**config.mk**
```make
export PLATFORM = asap7
export DESIGN_NAME = fifo_wr_arbiter
export DESIGN_NICKNAME = d
export VERILOG_FILES = /design/src/rtl/fifo_wr_arbiter.sv
export SDC_FILE = /design/constraint.sdc
export NUM_CORES = 1
export LEC_CHECK = 0
export BUFFER_PORTS_ARGS = -buffer_cell BUFx2_ASAP7_75t_R
export CAP_MARGIN = 10
export CORE_ASPECT_RATIO = 0.7
export CORE_MARGIN = 1
export CORE_UTILIZATION = 25
export CORNER = TC
export DETAILED_ROUTE_END_ITERATION = 6
export PLACE_DENSITY = 0.57
export RECOVER_POWER = 100
export SLEW_MARGIN = 15
export SYNTH_ARGS = -nofsm -noshare
export SYNTH_HDL_FRONTEND = slang
export SYNTH_SLANG_ARGS = --single-unit
```
**constraint.sdc**
```tcl
# times in ps, capacitances in fF
create_clock -name clk -period 524 [get_ports clk]
set_input_delay 26.2 -clock clk [delete_from_list [all_inputs] [get_ports clk]]
set_output_delay 26.2 -clock clk [all_outputs]
set_load 5 [all_outputs]
```
**src/rtl/fifo_wr_arbiter.sv**
```systemverilog
// Round-robin write arbiter and pointer controller for a shared FIFO RAM.
// NREQ producers compete for the single RAM write port. A winner may keep
// the port for up to BURST consecutive beats before priority rotates. The
// block also owns the read/write pointers and the occupancy count.
//
// state  | meaning
// -------+-------------------------------------------------------------
// S_IDLE | no owner; a round-robin search from prio picks the next writer
// S_OWN  | owner holds the write port until its burst ends or req drops
//
// The grant is combinational so that a producer's word lands in the RAM in
// the same cycle it is requested. Flags and count follow one cycle later.
module fifo_wr_arbiter #(
    parameter int NREQ  = 4,
    parameter int AW    = 5,
    parameter int DW    = 8,
    parameter int BURST = 2
) (
    input  logic                 clk,
    input  logic                 rst,
    input  logic [NREQ-1:0]      req,
    input  logic [NREQ*DW-1:0]   din,
    input  logic                 rd,
    output logic [NREQ-1:0]      gnt,
    output logic                 wr_en,
    output logic [DW-1:0]        wr_data,
    output logic [AW-1:0]        wr_ptr,
    output logic                 rd_en,
    output logic [AW-1:0]        rd_ptr,
    output logic [AW:0]          count,
    output logic                 full,
    output logic                 emp
);

    localparam int IW = (NREQ > 1) ? $clog2(NREQ) : 1;
    localparam int BW = (BURST > 1) ? $clog2(BURST + 1) : 1;
    localparam logic [AW:0]   DEPTH     = {1'b1, {AW{1'b0}}};
    localparam logic [BW-1:0] BURST_LEN = BW'(BURST);
    localparam logic [IW-1:0] LAST_IDX  = IW'(NREQ - 1);

    typedef enum logic {
        S_IDLE,
        S_OWN
    } state_t;

    state_t          state;
    logic [IW-1:0]   prio;
    logic [IW-1:0]   owner;
    logic [BW-1:0]   beat;

    logic            win_found;
    logic [IW-1:0]   win_idx;
    logic [IW-1:0]   cand;
    logic [BW-1:0]   beat_nxt;

    // Wrap an index to the next producer in round-robin order.
    function automatic logic [IW-1:0] next_idx(input logic [IW-1:0] i);
        if (i == LAST_IDX)
            return '0;
        else
            return i + IW'(1);
    endfunction

    assign full  = (count == DEPTH);
    assign emp   = (count == '0);
    assign wr_en = |gnt;
    assign rd_en = rd & ~emp & ~rst;

    assign beat_nxt = beat + BW'(1);

    // Round-robin search: walk downward so the closest requester to prio wins last.
    always_comb begin
        win_found = 1'b0;
        win_idx   = '0;
        cand      = '0;
        for (int k = NREQ - 1; k >= 0; k--) begin
            cand = IW'((int'(prio) + k) % NREQ);
            if (req[cand]) begin
                win_found = 1'b1;
                win_idx   = cand;
            end
        end
    end

    // Grant decode: the arbiter winner in IDLE, only the owner in OWN, nothing when full.
    always_comb begin
        gnt = '0;
        if (!rst && !full) begin
            if (state == S_IDLE) begin
                if (win_found)
                    gnt[win_idx] = 1'b1;
            end else if (req[owner]) begin
                gnt[owner] = 1'b1;
            end
        end
    end

    // Write-data mux; gnt is one-hot or zero so OR-ing the slices is safe.
    always_comb begin
        wr_data = '0;
        for (int i = 0; i < NREQ; i++) begin
            if (gnt[i])
                wr_data = wr_data | din[i*DW +: DW];
        end
    end

    // Pointers and occupancy; a simultaneous read and write leaves count unchanged.
    always_ff @(posedge clk) begin
        if (rst) begin
            wr_ptr <= '0;
            rd_ptr <= '0;
            count  <= '0;
        end else begin
            if (wr_en)
                wr_ptr <= wr_ptr + AW'(1);
            if (rd_en)
                rd_ptr <= rd_ptr + AW'(1);
            case ({wr_en, rd_en})
                2'b10:   count <= count + (AW+1)'(1);
                2'b01:   count <= count - (AW+1)'(1);
                default: count <= count;
            endcase
        end
    end

    // Ownership FSM: start bursts, count beats, rotate priority when a burst ends.
    always_ff @(posedge clk) begin
        if (rst) begin
            state <= S_IDLE;
            prio  <= '0;
            owner <= '0;
            beat  <= '0;
        end else begin
            case (state)
                S_IDLE: begin
                    if (!full && win_found) begin
                        if (BURST == 1) begin
                            prio <= next_idx(win_idx);
                        end else begin
                            state <= S_OWN;
                            owner <= win_idx;
                            beat  <= BW'(1);
                        end
                    end
                end
                S_OWN: begin
                    if (req[owner]) begin
                        // A full FIFO stalls the owner without losing the burst.
                        if (!full) begin
                            beat <= beat_nxt;
                            if (beat_nxt == BURST_LEN) begin
                                state <= S_IDLE;
                                prio  <= next_idx(owner);
                            end
                        end
                    end else begin
                        // Owner dropped its request: one bubble, then rotate.
                        state <= S_IDLE;
                        prio  <= next_idx(owner);
                    end
                end
                default: state <= S_IDLE;
            endcase
        end
    end

endmodule

```
==> impl_metrics.json, run 1 <==
{
  "outcome": "completed",
  "synth_cell_types": 34,
  "grt_overflow": 0,
  "area.growth.synth_to_final_pct": 27.1,
  "ios": 71,
  "required_ps": 569,
  "start_util_pct": 25.8,
  "grt_max_degree": 19,
  "clkTransAtPathRegs_ps": 27,
  "grt_pass1_wl_um": 925,
  "die_h_um": 10.3,
  "syn_area_sq_um": 24.7,
  "io_buffers": 70,
  "route.m3.wl_um": 217,
  "slowest_stage": "DFFHQNx1",
  "crit_arrival_ps": 522,
  "vias_per_cell": 6.37,
  "hold_viol_final": 0,
  "diodes": 0,
  "start_kind": "flop",
  "cts_tree": "built",
  "postRouteWirelength_um": 570,
  "drt-initial-drc-count": 97,
  "nets": 315,
  "period_share_pct": 91.1,
  "ir_worst_vdd_mv": 1.77,
  "gp_congestion": 0.578,
  "p_per_area_nw_per_um2": 8100,
  "slew_headroom_pct": 52.1,
  "min_from": "rst",
  "rr_startpoint": "count[2]",
  "post-route-util_pct": 32.8,
  "clkLatencyLatePin_ps": 54,
  "final-setup-viol-count": 0,
  "dp.cells": 329,
  "drive_above_1_share_pct": 47.4,
  "synth.net_count": 246,
  "p_leak_nw": 27.6,
  "crit_start": "count[2]",
  "coreArea_sq_um": 95.8,
  "detail_route.wl_per_cell_um": 1.71,
  "path_class": "reg2reg",
  "cp_top_family": "simple AND/OR/NAND/NOR gates",
  "cp_max_fo": 10,
  "max_stage_delay_ps": 80,
  "cts.path.max_buffers": 2,
  "cp_cell_sequence": "AND5x2, AOI21x1, AND5x1, AO21x1, NOR2x1, NAND2x1, INVx1, FAx1, AND5x1, OA211x2, AO211x2",
  "post-route-drc-count": 0,
  "post-route-min-period_ps": 477,
  "h-tree-depth": 1,
  "crit_path_end_kind": "flop",
  "wl_m4_um": 60,
  "timing.setup.tns_ps": 0,
  "clockRootBuffer": "BUFx4",
  "dieArea_sq_um": 143,
  "synth_area_per_cell_sq_um": 0.120,
  "num_rows": 30,
  "die_width_um": 13.9,
  "antenna_left": 0,
  "drv_slew": 0,
  "track_usage_pct": 4.87,
  "crit_top_cell": "AND5x1",
  "fin_cells": 334,
  "seq_area_frac_synth_pct": 27.1,
  "numCtsBuffers": 3,
  "postCtsSetupRepairBufs": 0,
  "hpwl_um": 471,
  "fmax_mhz": 2090,
  "cap_violations": 0,
  "dr.max_layer_used": "M5",
  "min_path_type": "in2reg",
  "fin_worst_skew_ps": 3.19,
  "synth_warnings": 1,
  "m2_length_um": 256,
  "vias": 2126,
  "ys_seq_elements": 23,
  "grt_pass1_vias": 1925,
  "first_pass_iters": 4,
  "synth_cells": 206,
  "cts.sinks": 23,
  "crit_buf_inv": 1,
  "tightest_slew_ps": 153,
  "rsz0062_at_grt": "false"
}
cell families after synthesis:
| logic type | after synthesis | share of synthesized area [%] |
|---|---|---|
| AND/OR/NAND/NOR | 72 | 27.5 |
| AO/OA/AOI/OAI | 60 | 29.6 |
| buffers and inverters | 41 | 9.09 |
| flip-flops | 23 | 27.1 |
| XOR/XNOR | 9 | 5.84 |
| adder cells (fa/ha/maj) | 1 | 0.826 |
synthesized netlist by cell type:
library cell	count	area, sq um
AND2x2	17	1.49
AND3x1	7	0.612
AND4x1	2	0.204
AND5x1	4	0.467
AND5x2	1	0.292
AO211x2	1	0.233
AO21x1	19	1.66
AO221x1	1	0.146
AO221x2	1	0.160
AO222x2	8	1.40
AO32x1	1	0.117
AO33x2	1	0.146
AOI211x1	3	0.525
AOI21x1	7	0.816
AOI221x1	1	0.204
BUFx2	4	0.292
BUFx3	1	0.0875
BUFx5	1	0.117
BUFx6f	2	0.292
DFFHQNx1	23	6.71
FAx1	1	0.204
INVx1	32	1.40
INVx2	1	0.0583
NAND2x1	14	1.22
NOR2x1	9	0.787
NOR3x1	1	0.160
OA211x2	9	1.05
OA21x2	5	0.510
OAI21x1	3	0.350
OR2x2	2	0.175
OR3x1	11	0.962
OR4x1	3	0.306
OR5x1	1	0.117
XNOR2x2	9	1.44
metal layers:
layer | GRT usage [%] | up-vias
M2 | 12.7 | 1089
M1 | - | 865
M5 | 2.05 | 0
M4 | 1.96 | 38
M6 | 0 | 0
M7 | 0 | -
M3 | 7.37 | 134
sequential cells by signal, summed over array words and instances, names as in the netlist:
| signal | flops |
|---|---|
| count | 6 |
| rd_ptr | 5 |
| wr_ptr | 5 |
| beat | 2 |
| owner | 2 |
| prio | 2 |
| state | 1 |
cell usage in the layout, fill, tap and decap left out:
master    count
FAx1          1
BUFx10        1
AO222x2       8
AO221x2       1
AND2x2       17
NOR3x1        1
AND4x1        2
BUFx4         3
OR4x1         3
OR3x1        11
AOI221x1      1
AO221x1       1
AND5x2        1
AO21x1       19
INVx1        33
NOR2x1        9
OA211x2       9
AOI21x1       7
OAI21x1       3
XNOR2x2       9
BUFx2        72
AO33x2        1
AND5x1        4
OR5x1         1
DFFHQNx1     23
OA21x2        5
AND3x1        7
AO32x1        1
AO211x2       1
NAND2x1      14
OR2x2         2
AOI211x1      3
power breakdown:
group	internal [mW]	total (mW)	switching, mW
Clock	0.0184	0.0351	0.0167
Combinational	0.0630	0.141	0.0783
Sequential	0.0664	0.0781	0.0117
Total	0.148	0.255	0.107
final timing paths:
check	end	slack, ps	depth (start not counted)
worst min-delay path	owner[1]	0.4	2
worst max register to register	count[4]	47	11
worst min register to register	wr_ptr[3]	69	2
worst max-delay path	count[4]	47	11
layout make-up:
type | count | area [sq um]
Fill cell | 463 | 64.4
Inverter | 33 | 1.44
Sequential cell | 23 | 6.71
Tap cell | 60 | 1.75
Timing Repair Buffer | 72 | 5.25
Multi-Input combinational cell | 142 | 15.8
Clock buffer | 4 | 0.510
what timing repair did:
| item | 4_1_cts | 5_1_grt |
|---|---|---|
| hold endpoints to repair | 1 | 0 |
| hold buffers | 1 | 0 |
| resized for setup | 0 | 0 |
worst register-to-register path: stages (launching register included):
cell,delay (ps)
DFFHQNx1,80
AND5x2,45
AOI21x1,25
AND5x1,48
AO21x1,46
NOR2x1,40
NAND2x1,19
INVx1,15
FAx1,43
AND5x1,55
OA211x2,31
AO211x2,22
per-stage QoR:
step / instance area, sq um / hold WS [ps] / setup WS (ps) / total power, mW
2_1_floorplan: 24.7 / 36.3 / 65.2 / 0.195
3_3_place_gp: 30.9 / 58.4 / 51.2 / 0.223
3_5_place_dp: 30.9 / 59.5 / 40.8 / 0.223
4_1_cts: 31.4 / 1.42 / 43.2 / 0.257
5_1_grt: 31.4 / 1.55 / 21.9 / 0.264
6_report: 31.4 / 0.431 / 46.6 / 0.255
No activity file was read; power rests on OpenSTA's default activity.
==> inputs of run 2 (changes only) <==
--- a/config.mk
+++ b/config.mk
@@ -8,10 +8,11 @@
 export BUFFER_PORTS_ARGS = -buffer_cell BUFx2_ASAP7_75t_R
 export CAP_MARGIN = 10
 export CORE_ASPECT_RATIO = 0.7
-export CORE_MARGIN = 1
+export CORE_MARGIN = 0.5
 export CORE_UTILIZATION = 25
 export CORNER = TC
 export DETAILED_ROUTE_END_ITERATION = 6
+export MAX_ROUTING_LAYER = M5
 export PLACE_DENSITY = 0.57
 export RECOVER_POWER = 100
 export SLEW_MARGIN = 15
==> impl_metrics.json, run 2 (synthesis results as in run 1) <==
{
  "hold_viol_final": 0,
  "cp_max_fo": 10,
  "rsz0062_at_grt": "false",
  "timing.setup.tns_ps": 0,
  "start_kind": "flop",
  "outcome": "completed",
  "clockRootBuffer": "BUFx4",
  "hpwl_um": 432,
  "grt_pass1_wl_um": 868,
  "max_stage_delay_ps": 75,
  "grt_max_degree": 19,
  "ios": 71,
  "wl_m4_um": 60,
  "antenna_left": 0,
  "fin_worst_skew_ps": 3.43,
  "cts_tree": "built",
  "numCtsBuffers": 3,
  "p_per_area_nw_per_um2": 7930,
  "start_util_pct": 25.8,
  "post-route-util_pct": 32.8,
  "required_ps": 569,
  "clkTransAtPathRegs_ps": 26,
  "cts.path.max_buffers": 2,
  "gp_congestion": 0.622,
  "detail_route.wl_per_cell_um": 1.62,
  "post-route-drc-count": 0,
  "final-setup-viol-count": 0,
  "h-tree-depth": 1,
  "coreArea_sq_um": 95.8,
  "path_class": "reg2reg",
  "clkLatencyLatePin_ps": 54,
  "drive_above_1_share_pct": 47.8,
  "p_leak_nw": 27.5,
  "period_share_pct": 90.8,
  "regMostFlops": "count",
  "ir_worst_vdd_mv": 1.75,
  "final_cell_mix": "BUFx2 (75), INVx1 (33), DFFHQNx1 (23)",
  "die_h_um": 9.32,
  "crit_path_end_kind": "flop",
  "layout_commonest_cell": "BUFx2",
  "slowest_stage": "DFFHQNx1",
  "vias": 2136,
  "crit_arrival_ps": 521,
  "num_rows": 30,
  "io_buffers": 70,
  "slew_headroom_pct": 62.2,
  "drv_slew": 0,
  "fmax_mhz": 2100,
  "dieArea_sq_um": 120,
  "grt_pass1_vias": 2012,
  "cts.sinks": 23,
  "postRouteWirelength_um": 545,
  "min_path_type": "in2reg",
  "diodes": 0,
  "cp_cell_sequence": "AND5x2, AOI21x1, AND5x1, AO21x1, NOR2x1, NAND2x1, INVx1, FAx1, AND5x1, OA211x2, AO211x2",
  "vias_per_cell": 6.36,
  "track_usage_pct": 7.19,
  "post-route-min-period_ps": 476,
  "crit_top_cell": "AND5x1",
  "area.growth.synth_to_final_pct": 27.2,
  "drt-initial-drc-count": 50,
  "nets": 317,
  "m2_length_um": 244,
  "largest_register_ffs": 6,
  "die_width_um": 12.9,
  "first_pass_iters": 3,
  "route.m3.wl_um": 220,
  "cap_violations": 0,
  "cts.repair.resized": 0,
  "top_regs": "count: 6 flops, rd_ptr: 5 flops, wr_ptr: 5 flops",
  "tightest_slew_ps": 121,
  "grt_overflow": 0
}
## run 2: cell types whose count changed in the layout (fill, tap and decap cells not counted)
cell	previous run	this run
BUFx2	72	75
BUFx10	1	0
## run 2: where the power goes
part / switching, mW / internal (mW) / leakage (nW)
combinational: 0.0803 / 0.0640 / 22.0
sequential: 0.0101 / 0.0664 / 5.12
clock: 0.0160 / 0.0123 / 0.426
## run 2: what timing repair did
| action | 4_1_cts | 5_1_grt |
|---|---|---|
| hold buffers | 1 | 0 |
| setup buffers | 0 | 0 |
| hold endpoints to repair | 1 | 0 |
## run 2: worst max-delay path: cells and delay by family, from the launching register on
| kind | cells | cell delay (ps) |
|---|---|---|
| AOI/OAI and AO/OA | 4 | 124 |
| adders and majority gates | 1 | 43 |
| buffers and inverters | 1 | 15 |
| DFF | 1 | 75 |
| and+or+nand+nor | 5 | 207 |
## run 2: metrics by stage
step | instance area, sq um | setup slack [ps] | hold slack, ps | power, mW | std cells
after floorplan | 24.7 | 65.2 | 36.3 | 0.195 | 206
after global routing | 31.4 | 28.4 | 4.21 | 0.259 | 336
after detailed placement | 31.0 | 44.7 | 58.9 | 0.224 | 331
after CTS | 31.5 | 47.5 | 3.18 | 0.252 | 336
final | 31.4 | 48.1 | 3.35 | 0.249 | 336
after global placement | 31.0 | 54.8 | 59.2 | 0.225 | 331
## run 2: worst paths after layout
path | from | end | slack, ps | cells past startpoint
setup / recovery | count[3] | count[4] | 48 | 11
hold / removal | rst | state | 3 | 2
setup reg to reg | count[3] | count[4] | 48 | 11
hold reg to reg | wr_ptr[3] | wr_ptr[3] | 68 | 2
## run 2: layout make-up
| cell class | count | area, sq um |
|---|---|---|
| fillers | 477 | 64.4 |
| clock buffers | 4 | 0.379 |
| flip-flops and latches | 23 | 6.71 |
| well taps | 60 | 1.75 |
| inverters | 33 | 1.44 |
| multi-input cells | 142 | 15.8 |
| repair buffers | 74 | 5.39 |
## run 2: metal layers
layer,vias up,track usage (%),share of wire (%)
M7,-,-,0
M6,0,-,0
M5,0,1.71,3.9
M4,37,2.52,11
M3,136,9.41,40
M2,1094,13.6,45
M1,869,-,-
==> inputs of run 3 (changes only) <==
--- a/config.mk
+++ b/config.mk
@@ -11,6 +11,7 @@
 export CORE_MARGIN = 0.5
 export CORE_UTILIZATION = 25
 export CORNER = TC
+export CTS_CLUSTER_DIAMETER = 30
 export DETAILED_ROUTE_END_ITERATION = 6
 export MAX_ROUTING_LAYER = M5
 export PLACE_DENSITY = 0.57
==> constraint.sdc (replaced) <==
# times in ps, capacitances in fF
create_clock -name clk -period 560 [get_ports clk]
set_input_delay 28 -clock clk [delete_from_list [all_inputs] [get_ports clk]]
set_output_delay 28 -clock clk [all_outputs]
set_load 5 [all_outputs]
==> impl_metrics.json, run 3 (synthesis results as in run 1) <==
{
  "rsz0062_at_grt": "false",
  "slew_headroom_pct": 51.3,
  "hold_viol_final": 0,
  "ir_worst_vdd_mv": 1.52,
  "grt_max_degree": 19,
  "tightest_slew_ps": 156,
  "p_leak_nw": 27.4,
  "dpl_cell_area_sq_um": 30.8,
  "layout_commonest_cell": "BUFx2",
  "post-route-drc-count": 0,
  "num_rows": 30,
  "timing.setup.tns_ps": 0,
  "cts_hold_buf": 1,
  "area.growth.synth_to_final_pct": 26.1,
  "top_regs": "count: 6 flops, rd_ptr: 5 flops, wr_ptr: 5 flops",
  "cts_tree": "built",
  "largest_register_ffs": 6,
  "antenna_left": 0,
  "grt_overflow": 0,
  "fmax_mhz": 1970,
  "die_h_um": 9.32,
  "die_width_um": 12.9,
  "dp.cells": 328,
  "dieArea_sq_um": 120,
  "numCtsBuffers": 3,
  "clockRootBuffer": "BUFx4",
  "drt-initial-drc-count": 69,
  "vias_per_cell": 6.58,
  "final_area_sq_um": 31.2,
  "fill_cells": 476,
  "crit_path_end_kind": "flop",
  "track_usage_pct": 7.27,
  "cts.path.max_buffers": 2,
  "multi_input_comb_area_sq_um": 15.6,
  "crit_arrival_ps": 553,
  "hpwl_um": 431,
  "ios": 71,
  "internal-power_uw": 136,
  "seq_power_share_pct": 30.6,
  "p_per_area_nw_per_um2": 7570,
  "detail_route.wl_per_cell_um": 1.66,
  "layout_setup_ws_ps": 52.2,
  "power.switching_uw": 99.4,
  "route.m3.wl_um": 217,
  "wl_m4_um": 63,
  "gp_congestion": 0.619,
  "dr.max_layer_used": "M5",
  "path_class": "reg2reg",
  "drive_above_1_share_pct": 46.9,
  "combPwrFrac_pct": 55.4,
  "required_ps": 605,
  "regMostFlops": "count",
  "fin_cells": 333,
  "period_share_pct": 90.7,
  "cts.repair.resized": 0,
  "fin_worst_skew_ps": 3.10,
  "first_pass_iters": 3,
  "final_cell_mix": "BUFx2 (71), INVx1 (33), DFFHQNx1 (23)",
  "finalPower_uw": 236,
  "power_frac_clock_pct": 14.0,
  "cap_violations": 0,
  "postRouteWirelength_um": 552,
  "clkTransAtPathRegs_ps": 25,
  "final-setup-viol-count": 0,
  "nets": 314,
  "cts.sinks": 23,
  "cp_max_fo": 10,
  "post-route-min-period_ps": 508,
  "sw_frac_of_total_pct": 42.2,
  "start_kind": "flop",
  "outcome": "completed",
  "m2_length_um": 250,
  "drv_slew": 0,
  "coreArea_sq_um": 95.8,
  "place_ws_ps": 59.2,
  "min_path_type": "in2reg",
  "h-tree-depth": 1,
  "ff_latch_area_sq_um": 6.71,
  "start_util_pct": 25.8,
  "postCtsSetupRepairBufs": 0,
  "clkLatencyLatePin_ps": 54,
  "grt_pass1_wl_um": 882,
  "vias": 2192,
  "grt_pass1_vias": 1981,
  "diodes": 0,
  "io_buffers": 70
}
## run 3: changes by cell type in the layout (fill, tap and decap cells not counted)
| cell | before | now |
|---|---|---|
| BUFx2 | 75 | 71 |
| AND5x1 | 4 | 5 |
| BUFx10 | 0 | 1 |
| AND5x2 | 1 | 0 |
## run 3: routing by layer
layer,track usage [%],vias to the layer above
M2,14.0,1131
M7,-,-
M6,-,0
M4,2.45,37
M1,-,863
M3,9.49,161
M5,1.53,0
## run 3: final timing paths
check | cells past startpoint | end | start | slack (ps)
worst max-delay path | 11 | count[4] | count[2] | 52
worst min-delay path | 2 | owner[1] | rst | 4
worst max register to register | 11 | count[4] | count[2] | 52
worst min register to register | 2 | wr_ptr[3] | wr_ptr[3] | 69
## run 3: layout make-up
type	instances	area share [%]
Tap cell	60	5.61
Timing Repair Buffer	71	16.6
Sequential cell	23	21.5
Multi-Input combinational cell	142	50.0
Clock buffer	4	1.64
Inverter	33	4.63
## run 3: worst max-delay path: stages, from the launching register on
cell and delay [ps]:
DFFHQNx1 78, AND5x1 49, NAND2x1 40, AND5x1 50
AO21x1 46, AOI211x1 43, NAND2x1 28, INVx1 15
FAx1 43, AND5x1 54, OA211x2 30, AO211x2 21
## run 3: power groups by stage
stage                     registers, mW  logic (mW)  clock network, mW
after floorplan                  0.0721       0.111                  0
after detailed placement         0.0752       0.132                  0
final                            0.0722       0.131             0.0330
after global routing             0.0731       0.136             0.0354
after global placement           0.0750       0.133                  0
after CTS                        0.0729       0.133             0.0338
## run 3: per-stage QoR
stage	hold WS, ps	util [%]
floorplan	38.1	-
global placement	60.3	32.1
detailed placement	61.2	32.1
CTS	3.89	32.7
global route	4.97	32.5
finish	4.17	32.5
